## src/rtl/fpu_pkg.sv

```systemverilog
// Shared FPU constants and stage bundles.
// Used by the converters and the normalisers.
package fpu_pkg;

  localparam int FP_BIAS  = 127;
  localparam int FP_EXP_W = 8;
  localparam int FP_MAN_W = 23;

  localparam logic [31:0] FP_ZERO = 32'h0;
  localparam logic [FP_EXP_W-1:0] I2F_EXP_BASE =
    FP_EXP_W'(FP_BIAS + 31);

  typedef struct packed {
    logic        sign;
    logic [31:0] mag;
  } i2f_s1_t;

  // norm drops the implicit leading one
  typedef struct packed {
    logic                sign;
    logic                zero;
    logic [FP_EXP_W-1:0] exp;
    logic [30:0]         norm;
  } i2f_s2_t;

endpackage

```

## src/rtl/lzc32.sv

```systemverilog
// 32-bit leading-zero counter.
// cnt is 0 when the input is all zero.
module lzc32 (
  input  logic [31:0] a,
  output logic [4:0]  cnt,
  output logic        all_zero
);

  always_comb begin
    cnt = 5'd0;
    for (int i = 0; i < 32; i++) begin
      if (a[i]) cnt = 5'(31 - i);
    end
  end

  assign all_zero = (a == 32'h0);

endmodule

```

## src/rtl/itof_pipe.sv

```systemverilog
// Pipelined signed int32 to IEEE-754 single.
// Three stages: magnitude, normalise, round/pack.
module itof_pipe
  import fpu_pkg::*;
#(
  parameter int TAG_W = 5
) (
  input  logic             clk,
  input  logic             rst,
  input  logic             flush,
  input  logic             in_valid,
  output logic             in_ready,
  input  logic [31:0]      in_data,
  input  logic [TAG_W-1:0] in_tag,
  output logic             out_valid,
  input  logic             out_ready,
  output logic [31:0]      out_data,
  output logic [TAG_W-1:0] out_tag
);

  logic v1, v2;
  logic en1, en2, en3;
  i2f_s1_t r1, s1_d;
  i2f_s2_t r2, s2_d;
  logic [TAG_W-1:0] t1, t2;
  logic [4:0] lz;
  logic z;

  logic [FP_MAN_W-1:0] m;
  logic                up;
  logic [FP_MAN_W:0]   sum;
  logic [FP_EXP_W-1:0] e;
  logic [31:0]         packed_res;

  assign en3 = !out_valid | out_ready;
  assign en2 = !v2 | en3;
  assign en1 = !v1 | en2;
  assign in_ready = en1;

  always_comb begin
    s1_d.sign = in_data[31];
    s1_d.mag  = in_data[31] ? (~in_data + 32'd1)
                            : in_data;
  end

  lzc32 u_lzc (
    .a        (r1.mag),
    .cnt      (lz),
    .all_zero (z)
  );

  always_comb begin
    s2_d.sign = r1.sign;
    s2_d.zero = z;
    s2_d.exp  = I2F_EXP_BASE - {3'b0, lz};
    s2_d.norm = 31'(r1.mag << lz);
  end

  // round to nearest, ties to even
  always_comb begin
    m   = r2.norm[30:8];
    up  = r2.norm[7] & ((|r2.norm[6:0]) | m[0]);
    sum = {1'b0, m} + {{FP_MAN_W{1'b0}}, up};
    e   = r2.exp + {{(FP_EXP_W-1){1'b0}}, sum[FP_MAN_W]};
    packed_res = r2.zero ? FP_ZERO
               : {r2.sign, e, sum[FP_MAN_W-1:0]};
  end

  always_ff @(posedge clk) begin
    if (rst || flush) begin
      v1 <= 1'b0;
      v2 <= 1'b0;
      out_valid <= 1'b0;
    end else begin
      if (en1) v1 <= in_valid;
      if (en2) v2 <= v1;
      if (en3) out_valid <= v2;
    end
  end

  always_ff @(posedge clk) begin
    if (en1) begin
      r1 <= s1_d;
      t1 <= in_tag;
    end
    if (en2) begin
      r2 <= s2_d;
      t2 <= t1;
    end
  end

  always_ff @(posedge clk) begin
    if (rst) begin
      out_data <= FP_ZERO;
      out_tag  <= '0;
    end else if (en3) begin
      out_data <= packed_res;
      out_tag  <= t2;
    end
  end

endmodule

```

## config.mk

```make
export PLATFORM = ihp-sg13g2
export DESIGN_NAME = itof_pipe
export DESIGN_NICKNAME = d
export VERILOG_FILES = /design/src/rtl/fpu_pkg.sv /design/src/rtl/lzc32.sv /design/src/rtl/itof_pipe.sv
export SDC_FILE = /design/constraint.sdc
export NUM_CORES = 1
export LEC_CHECK = 0
export BUFFER_PORTS_ARGS = -buffer_cell sg13g2_buf_2
export CAP_MARGIN = 20
export CORE_MARGIN = 25
export CORE_UTILIZATION = 45
export DETAILED_ROUTE_END_ITERATION = 7
export PLACE_DENSITY = 0.72
export SYNTH_ARGS = -nofsm -noshare
export SYNTH_HDL_FRONTEND = slang
export SYNTH_SLANG_ARGS = --single-unit
```

## constraint.sdc

```tcl
create_clock -name clk -period 5.14 [get_ports clk]
set_clock_uncertainty 0.1 [all_clocks]
set_input_delay 0.514 -clock clk [delete_from_list [all_inputs] [get_ports clk]]
set_output_delay 0.514 -clock clk [all_outputs]
set_load 0.02 [all_outputs]
```

==> results of run 1 <==
-- per-stage QoR --
stage	hold WS, ns	worst slack, ns	utilization (%)
global placement	0.172	2.39	50.4
CTS	0.155	2.29	55.2
global route	0.147	2.06	55.2
floorplan	0.163	2.88	-
finish	0.181	2.21	55.2
detailed placement	0.176	2.27	50.4
-- cells in the mapped netlist, drive strengths merged --
library cell  count
tiehi             1
o21ai           100
or3               4
a21oi            44
and3              5
nor3             22
buf              95
mux2             36
a221oi           12
nand3            24
nand2           105
a21o             11
and2             16
nor4             28
nand3b            1
and4              4
or4               4
xor2             25
nand4            12
nor2             85
xnor2            37
dfrbpq          123
a22oi            31
mux4             30
inv              43
nand2b           17
nor2b            12
or2              12
-- power groups by stage --
stage / clock [mW] / sequential, mW / combinational [mW]
after floorplan: 0 / 1.53 / 0.389
after global placement: 0 / 1.55 / 0.522
after detailed placement: 0 / 1.55 / 0.527
after CTS: 1.31 / 1.54 / 0.530
after global routing: 1.36 / 1.56 / 0.580
final: 1.29 / 1.54 / 0.535
-- worst min path at each step --
| stage | cells after the start | start | slack [ns] | end |
|---|---|---|---|---|
| final | 2 | out_data[24]$_SDFFE_PP0P_ | 0.18 | out_data[24]$_SDFFE_PP0P_ |
| after global routing | 2 | flush | 0.15 | v2$_SDFFE_PP0P_ |
| after CTS | 2 | flush | 0.15 | v2$_SDFFE_PP0P_ |
| after detailed placement | 2 | out_data[24]$_SDFFE_PP0P_ | 0.18 | out_data[24]$_SDFFE_PP0P_ |
| after global placement | 2 | out_data[19]$_SDFFE_PP0P_ | 0.17 | out_data[19]$_SDFFE_PP0P_ |
| after floorplan | 2 | r1[32]$_DFFE_PP_ | 0.16 | r1[32]$_DFFE_PP_ |
-- sequential cells by signal, summed over array words and instances (netlist names) --
register and count:
v2 1, r1 33, v1 1, out_tag 5, out_valid 1, m 23, r2 17, t2 5
out_data 32, t1 5
-- area by class of cell --
class | count | area share (%)
clock buffer | 49 | 8.52
tie | 123 | 5.06
clock inverter | 5 | 0.154
multi-input combinational | 677 | 43.5
timing repair buffer | 158 | 7.32
inverter | 43 | 1.33
sequential | 123 | 34.1
-- critical path, cell delays in order (launching register included) --
cell      delay, ns
dfrbpq_1       0.25
nand2b_1       0.11
a21oi_1        0.08
nor4_1         0.22
nor2b_1        0.19
a21oi_1        0.19
nand2_1        0.24
buf_1          0.27
buf_1          0.35
mux4_1         0.35
a221oi_1       0.26
nand2b_1       0.13
a22oi_1        0.06
-- layer usage --
| metal | global-route usage, % | vias to the layer above | share of wire [%] |
|---|---|---|---|
| Metal1 | - | 3741 | - |
| Metal3 | 12.8 | 210 | 47 |
| Metal5 | 0 | - | 0 |
| Metal2 | 18.1 | 3321 | 49 |
| Metal4 | 0 | 0 | 3.6 |
-- logic make-up after synthesis --
logic type / after synthesis / share of synthesized area [%]
AND/OR/NAND/NOR: 351 / 20.6
AO/OA/AOI/OAI: 198 / 13.3
buffers and inverters: 138 / 6.52
flip-flops: 123 / 41.1
multiplexers: 66 / 12.3
XOR/XNOR: 62 / 6.14
other: 1 / 0.0495
==> impl_metrics.json, run 1 <==
{
  "outcome": "finished with violations",
  "violations": "max-fanout violations",
  "critPathMaxFanout": 8,
  "cts_setup_buffers": 0,
  "cp-end-kind": "flip-flop",
  "netlist_instances": 939,
  "drt-metal2-wl_um": 15100,
  "layout.cells.most_common_list": "dfrbpq_1, tiehi, nand2_1",
  "cts-htree-levels": 5,
  "drc": 0,
  "synth_cell_types": 32,
  "avgSynthCellArea_um2": 15.6,
  "vias": 7272,
  "postCtsHoldBufs": 0,
  "switchingPower_mw": 0.734,
  "r2r_start": "r1[23]$_DFFE_PP_",
  "slew_headroom_pct": 83.0,
  "wl_per_cell_um": 26.0,
  "worstMarginPinSlew_ns": 0.427,
  "dr_wl_metal4_um": 1110,
  "rows": 47,
  "ctsRootBufferMaster": "buf_8",
  "synth-seq-cells": 123,
  "setup.worst_path.start_class": "flip-flop",
  "crit_path_end": "m[16]$_DFFE_PP_",
  "drtIter0Drc": 458,
  "wl_metal3_um": 14400,
  "yosys-top-cells-area": "dfrbpq_1, mux4_1, o21ai_1, nand2_1, mux2_1",
  "synth_top_area_share_pct": 41.1,
  "final-setup-viol-count": 0,
  "drv_slew": 0,
  "grt_pass1_vias": 7357,
  "fp.dieW_um": 230,
  "combPwrFrac_pct": 15.9,
  "p_clk_share_pct": 38.4,
  "total_leakage_power_nw": 1000,
  "clock-sinks": 123,
  "nets": 1217,
  "drive_above_1_share_pct": 11.2,
  "overflow": 0,
  "dp_cells": 1124,
  "fmax_mhz": 341,
  "cts_buffer_depth": 3,
  "design.core.area_um2": 32000,
  "area_growth_pct": 20.4,
  "port_buffers": 80,
  "synth_seq_area_share_pct": 41.1,
  "grt_max_degree": 17,
  "regArea_um2": 6030,
  "antenna_found_initial": 0,
  "cts_tree": "done",
  "cap_violations": 0,
  "critPathKind": "reg2reg",
  "path_clk_slew_ns": 0.02,
  "firstDrtPassIters": 4,
  "n_tap_cell": 0,
  "final_cells": 1178,
  "fin_total_pwr_mw": 3.37,
  "ir_worst_vdd_mv": 4.32,
  "start_util_pct": 45.8,
  "pin_count": 81,
  "hp-class": "reg2reg",
  "yosys_warnings": 1,
  "seqPwrFrac_pct": 45.7,
  "synth_area_um2": 14700,
  "finalHoldViolCount": 0,
  "reg2reg_depth": 12,
  "ant_nets": 0,
  "tns_ns": 0,
  "die-area_um2": 53100,
  "wl_um": 30700,
  "ff2ff_setup_slack_ns": 2.21,
  "fin_area_um2": 17600,
  "cp.arrival_ns": 3.06,
  "clock_latency_ns": 0.37,
  "period_share_pct": 57.0,
  "fill_cells": 1759,
  "cts_buffers": 49,
  "rr_endpoint": "m[16]$_DFFE_PP_",
  "track_usage_pct": 7.61,
  "grt_first_pass_wirelength_um": 48000,
  "switching_share_pct": 21.8,
  "fin_crit_ns": 2.93,
  "drv_fanout": 1,
  "rsz0062_at_grt": "no",
  "antenna_cells": 0,
  "power.internal_mw": 2.63,
  "required_ns": 5.27,
  "synth_top_area_cell": "dfrbpq_1",
  "placed_cell_area_um2": 16100,
  "chipHeight_um": 230,
  "powerDensity_nw_per_um2": 191,
  "cts-resized-gates": 0,
  "crit_start": "r1[23]$_DFFE_PP_",
  "multi_input_area_um2": 7670,
  "post_drt_via_cell_ratio": 6.17,
  "gp_congestion": 0.514,
  "hpwl_um": 24200
}
No activity file was read; power rests on OpenSTA's default activity.
==> inputs of run 2 (changes only) <==
Settings changed: PLACE_DENSITY 0.72 to 0.75.
Clock period 5.14 ns to 2.4 ns, I/O delays scaled along.
==> impl_metrics.json, run 2 (synthesized netlist as in run 1, its figures left out) <==
{
  "post_drt_via_cell_ratio": 6.04,
  "critPathKind": "reg2reg",
  "cts_tree": "done",
  "grt_first_pass_wirelength_um": 48400,
  "ff2ff_setup_slack_ns": 0.14,
  "period_share_pct": 94.0,
  "pin_count": 81,
  "track_usage_pct": 7.60,
  "crit_path_end": "out_data[27]$_SDFFE_PP0P_",
  "fin_area_um2": 18300,
  "fin_crit_ns": 2.26,
  "slowest_stage": "dfrbpq_1",
  "setup.worst_path.start_class": "flip-flop",
  "drive_above_1_share_pct": 11.9,
  "ctsRootBufferMaster": "buf_8",
  "vias": 7401,
  "start_util_pct": 45.8,
  "fp.dieW_um": 230,
  "chipHeight_um": 230,
  "drv_fanout": 1,
  "worstMarginPinSlew_ns": 0.450,
  "rr_endpoint": "out_data[27]$_SDFFE_PP0P_",
  "gp_congestion": 0.527,
  "nets": 1264,
  "outcome": "finished with violations",
  "total_leakage_power_nw": 981,
  "clock_latency_ns": 0.37,
  "n_tap_cell": 0,
  "drv_slew": 0,
  "required_ns": 2.55,
  "layout.cells.most_common_list": "dfrbpq_1, tiehi, nand2_1",
  "antenna_cells": 0,
  "design.core.area_um2": 32000,
  "grt_pass1_vias": 7462,
  "cts_buffer_depth": 3,
  "r2r_start": "r2[7]$_SDFFCE_PP0P_",
  "slew_headroom_pct": 82.0,
  "ant_nets": 0,
  "cap_violations": 0,
  "tns_ns": 0,
  "clock-sinks": 123,
  "rows": 47,
  "area_growth_pct": 24.6,
  "powerDensity_nw_per_um2": 397,
  "crit_start": "r2[7]$_SDFFCE_PP0P_",
  "critPathMaxFanout": 6,
  "die-area_um2": 53100,
  "cp.arrival_ns": 2.40,
  "drc": 0,
  "path_cells": "and4_1 > nand4_1 > nor4_2 > and4_1 > and4_1 > nand4_1 > nor4_2 > nand4_1 > xor2_1 > o21ai_1",
  "overflow": 0,
  "placed_cell_area_um2": 16300,
  "hp-class": "in2reg",
  "cts_buffers": 49,
  "rsz0062_at_grt": "no",
  "finish.utilization_pct": 57.1,
  "wl_um": 30800,
  "cts-htree-levels": 5,
  "port_buffers": 80,
  "reg2reg_depth": 10,
  "grt_max_degree": 17,
  "fin_hold_ws_ns": 0.0144,
  "finalHoldViolCount": 0,
  "firstDrtPassIters": 4,
  "violations": "max-fanout violations",
  "path_clk_slew_ns": 0.03,
  "largest-register": "r1",
  "largest_register_ffs": 33,
  "fmax_mhz": 443,
  "fill_cells": 1690,
  "ir_worst_vdd_mv": 5.93,
  "antenna_found_initial": 0,
  "final-setup-viol-count": 0,
  "cp-end-kind": "flip-flop",
  "hpwl_um": 23900,
  "cpPeakStageDelay_ns": 0.23,
  "wl_per_cell_um": 25.1,
  "drtIter0Drc": 441
}
==> run 2: cell count changes in the layout (fill, tap and decap cells not counted) <==
cell	before	now
buf_1	78	91
buf_4	0	2
nor4_2	2	4
buf_8	33	35
dlygate4sd3_1	0	22
nor4_1	26	24
buf_2	80	88
==> run 2: through the flow <==
step	setup WS, ns	total power, mW	std cells
final	0.144	7.25	1225
after global routing	0.000310	7.52	1225
after CTS	0.0840	7.26	1217
after detailed placement	0.0820	4.47	1145
after global placement	0.139	4.44	1145
after floorplan	0.145	4.12	1061
==> run 2: cell type report <==
class,count,area (um^2),area share (%)
flip-flops and latches,123,6030,33.0
inverters,43,234,1.28
multi-input cells,677,7690,42.1
repair buffers,205,1890,10.4
clock buffers,49,1500,8.23
tie cells,123,893,4.89
clock inverters,5,27.2,0.149
==> run 2: how the worst min path moves through the flow <==
stage                              startpoint                   endpoint  cells past startpoint
floorplan                    r1[32]$_DFFE_PP_           r1[32]$_DFFE_PP_                      2
CTS                                in_data[5]            r1[5]$_DFFE_PP_                      3
global placement    out_data[15]$_SDFFE_PP0P_  out_data[15]$_SDFFE_PP0P_                      2
global route                      in_data[24]           r1[24]$_DFFE_PP_                      3
finish                            in_data[24]           r1[24]$_DFFE_PP_                      3
detailed placement  out_data[17]$_SDFFE_PP0P_  out_data[17]$_SDFFE_PP0P_                      2
==> run 2: critical path: cells and delay by family (launching register included) <==
family / cells / cell delay (ns)
simple gates: 8 / 1.58
flops: 1 / 0.23
xor+xnor: 1 / 0.13
compound gates: 1 / 0.08
==> run 2: repair_timing <==
| item | 4_1_cts | 5_1_grt |
|---|---|---|
| setup endpoints to repair | 0 | 10 |
| setup buffers | 0 | 4 |
| hold endpoints to repair | 17 | 4 |
| gates resized for setup | 0 | 2 |
| hold buffers | 18 | 4 |
==> run 2: report_power, final <==
part	total, mW	switching, mW	internal, mW
clock network	2.76	0.781	1.98
logic	1.19	0.612	0.580
registers	3.30	0.178	3.12
total	7.25	1.57	5.68
==> run 2: layer usage <==
metal	part of all wire (%)	wire [um]	global-route usage (%)	vias to the layer above
Metal5	0.062	19	0	-
Metal2	50	15400	18.5	3351
Metal3	46	14100	12.4	198
Metal1	-	-	-	3850
Metal4	4.2	1290	0.161	2
==> inputs of run 3 (changes only) <==
Settings changed: ABC_AREA set to 1, CTS_BUF_LIST set to sg13g2_buf_8.
==> impl_metrics.json, run 3 <==
{
  "largest_register_ffs": 33,
  "synth_cell_types": 33,
  "required_ns": 2.47,
  "cts_tree": "done",
  "avgSynthCellArea_um2": 13.1,
  "clock_latency_ns": 0.31,
  "hp-class": "in2reg",
  "outcome": "finished with violations",
  "chipHeight_um": 226,
  "ir_worst_vdd_mv": 4.50,
  "combPwrFrac_pct": 19.1,
  "synth-seq-cells": 123,
  "total_leakage_power_nw": 802,
  "synthFlopType": "dfrbpq_1",
  "synth_area_um2": 14000,
  "placed_cell_area_um2": 16700,
  "finalHoldViolCount": 0,
  "ctsRootBufferMaster": "buf_8",
  "ant_nets": 0,
  "cp-end-kind": "flip-flop",
  "fin_area_um2": 19900,
  "synth_seq_area_share_pct": 43.1,
  "cap_violations": 0,
  "die-area_um2": 51200,
  "violations": "max-fanout violations, negative setup slack",
  "fmax_mhz": 356,
  "slew_headroom_pct": 86.8,
  "place_ws_ns": -0.612,
  "port_buffers": 80,
  "vias": 8623,
  "cpPeakStageDelay_ns": 0.16,
  "slowest_stage": "or2_1",
  "clock-sinks": 123,
  "grt_pass1_vias": 9067,
  "switchingPower_mw": 1.55,
  "netlist_instances": 1071,
  "nets": 1659,
  "synth_top_area_share_pct": 43.1,
  "setup.worst_path.start_class": "input port",
  "switching_share_pct": 23.1,
  "drv_slew": 0,
  "cp.arrival_ns": 2.89,
  "drv_fanout": 1,
  "drive_above_1_share_pct": 21.7,
  "final_common_cell": "buf_1",
  "synth_top_area_cell": "dfrbpq_1",
  "antenna_found_initial": 0,
  "rows": 46,
  "cts_buffers": 49,
  "largest-register": "r1",
  "power.internal_mw": 5.16,
  "track_usage_pct": 8.65,
  "worstMarginPinSlew_ns": 0.331,
  "critPathKind": "in2reg",
  "grt_max_degree": 17,
  "p_clk_share_pct": 33.0,
  "grt_first_pass_wirelength_um": 53000,
  "worst_slack_ns": -0.412,
  "firstDrtPassIters": 4,
  "powerDensity_nw_per_um2": 337,
  "design.core.area_um2": 30500,
  "start_util_pct": 45.8,
  "area_growth_pct": 42.4,
  "critPathMaxFanout": 2,
  "final-setup-viol-count": 47,
  "n_tap_cell": 0,
  "fin_crit_ns": 2.81,
  "wl_per_cell_um": 20.0,
  "fin_total_pwr_mw": 6.72,
  "fp.dieW_um": 226,
  "layout.cells.most_common_list": "buf_1, nand3_1, nand2_1",
  "yosys-top-cells-area": "dfrbpq_1, nand3_1, nand2_1, a21oi_1, nor2_1",
  "drtIter0Drc": 463,
  "timing.critical_path.mode_cell": "nor2_2",
  "tns_ns": -9.02,
  "drc": 0,
  "synth_most_common_cell": "nand2_1",
  "antenna_cells": 0,
  "seqPwrFrac_pct": 47.9,
  "pin_count": 81,
  "post_drt_via_cell_ratio": 5.32,
  "gp_congestion": 0.528,
  "rsz0062_at_grt": "yes",
  "hpwl_um": 22600,
  "wl_um": 32500,
  "cts-htree-levels": 5,
  "cts_buffer_depth": 3,
  "netlist_top_cells_count": "nand2_1, nand3_1, dfrbpq_1",
  "path_clk_slew_ns": 0.02,
  "yosys_warnings": 1,
  "period_share_pct": 117,
  "overflow": 0
}
[run 3: cell count changes in the layout (fill, tap and decap cells not counted), sizes merged, moves of 22 or more]
cell,delta
a21oi,+56
a22oi,-26
buf,+243
inv,+61
mux2,-29
mux4,-30
nand2,+140
nand3,+168
nor2,+28
nor4,-22
o21ai,-57
xnor2,-22
[run 3: final timing paths]
| path | slack (ns) | startpoint | end | cells after the start |
|---|---|---|---|---|
| worst max-delay path | -0.41 | in_data[1] | r1[26]$_DFFE_PP_ | 36 |
| worst min-delay path | 0.03 | in_tag[4] | t1[4]$_DFFE_PP_ | 2 |
| worst max register to register | -0.40 | r2[5]$_SDFFCE_PP0P_ | out_data[30]$_SDFFE_PP0P_ | 32 |
| worst min register to register | 0.18 | out_tag[0]$_SDFFE_PP0P_ | out_tag[0]$_SDFFE_PP0P_ | 2 |
[run 3: kinds of logic after synthesis]
family          share of synthesized area [%]
xor+xnor                                 3.01
simple gates                             35.6
buf+inv                                  7.39
other cells                            0.0519
flops                                    43.1
compound gates                           9.94
mux                                     0.908
[run 3: per-layer routing]
layer   wire, um  track usage, %  up-vias  share of wire (%)
Metal5        13               0        -              0.040
Metal4      2010           0.863        3                6.2
Metal3     13500            13.1      262                 42
Metal2     17000            21.7     3800                 52
Metal1         -               -     4558                  -
[run 3: area by class of cell]
class	instances	area, um^2
clock buffer	49	1160
clock inverter	6	32.7
fill	1569	10600
inverter	103	624
multi-input combinational	785	7360
sequential	123	6040
tie	123	893
timing repair buffer	432	3810
[run 3: per-stage QoR]
step | util (%) | instances | hold slack (ns)
after floorplan | - | 1193 | 0.169
after global routing | 65.2 | 1621 | 0.00699
final | 65.2 | 1621 | 0.0289
after CTS | 65.1 | 1665 | 0.00298
after global placement | 54.8 | 1420 | 0.175
after detailed placement | 54.8 | 1420 | 0.179
[run 3: repair_timing]
action                                  in CTS  in global routing
endpoints found under the setup margin      48                 70
gates cloned                                 0                  0
endpoints found under the hold margin        3                  2
resized for setup                          100                 78
setup buffers                              201                 29
pin swaps                                   79                 58
hold buffers                                 4                  2
[run 3: power groups by stage]
| stage | clock [mW] | combinational (mW) | sequential (mW) |
|---|---|---|---|
| detailed placement | 0 | 1.04 | 3.23 |
| CTS | 2.24 | 1.20 | 3.22 |
| finish | 2.21 | 1.28 | 3.22 |
| global placement | 0 | 1.02 | 3.23 |
| global route | 2.34 | 1.42 | 3.24 |
| floorplan | 0 | 0.629 | 3.25 |
[run 3: worst max-delay path: cells and delay by family]
kind	cells	cell delay, ns
AO/OA/AOI/OAI	1	0.07
buffers and inverters	9	0.51
XOR/XNOR	1	0.11
AND/OR/NAND/NOR	25	1.96
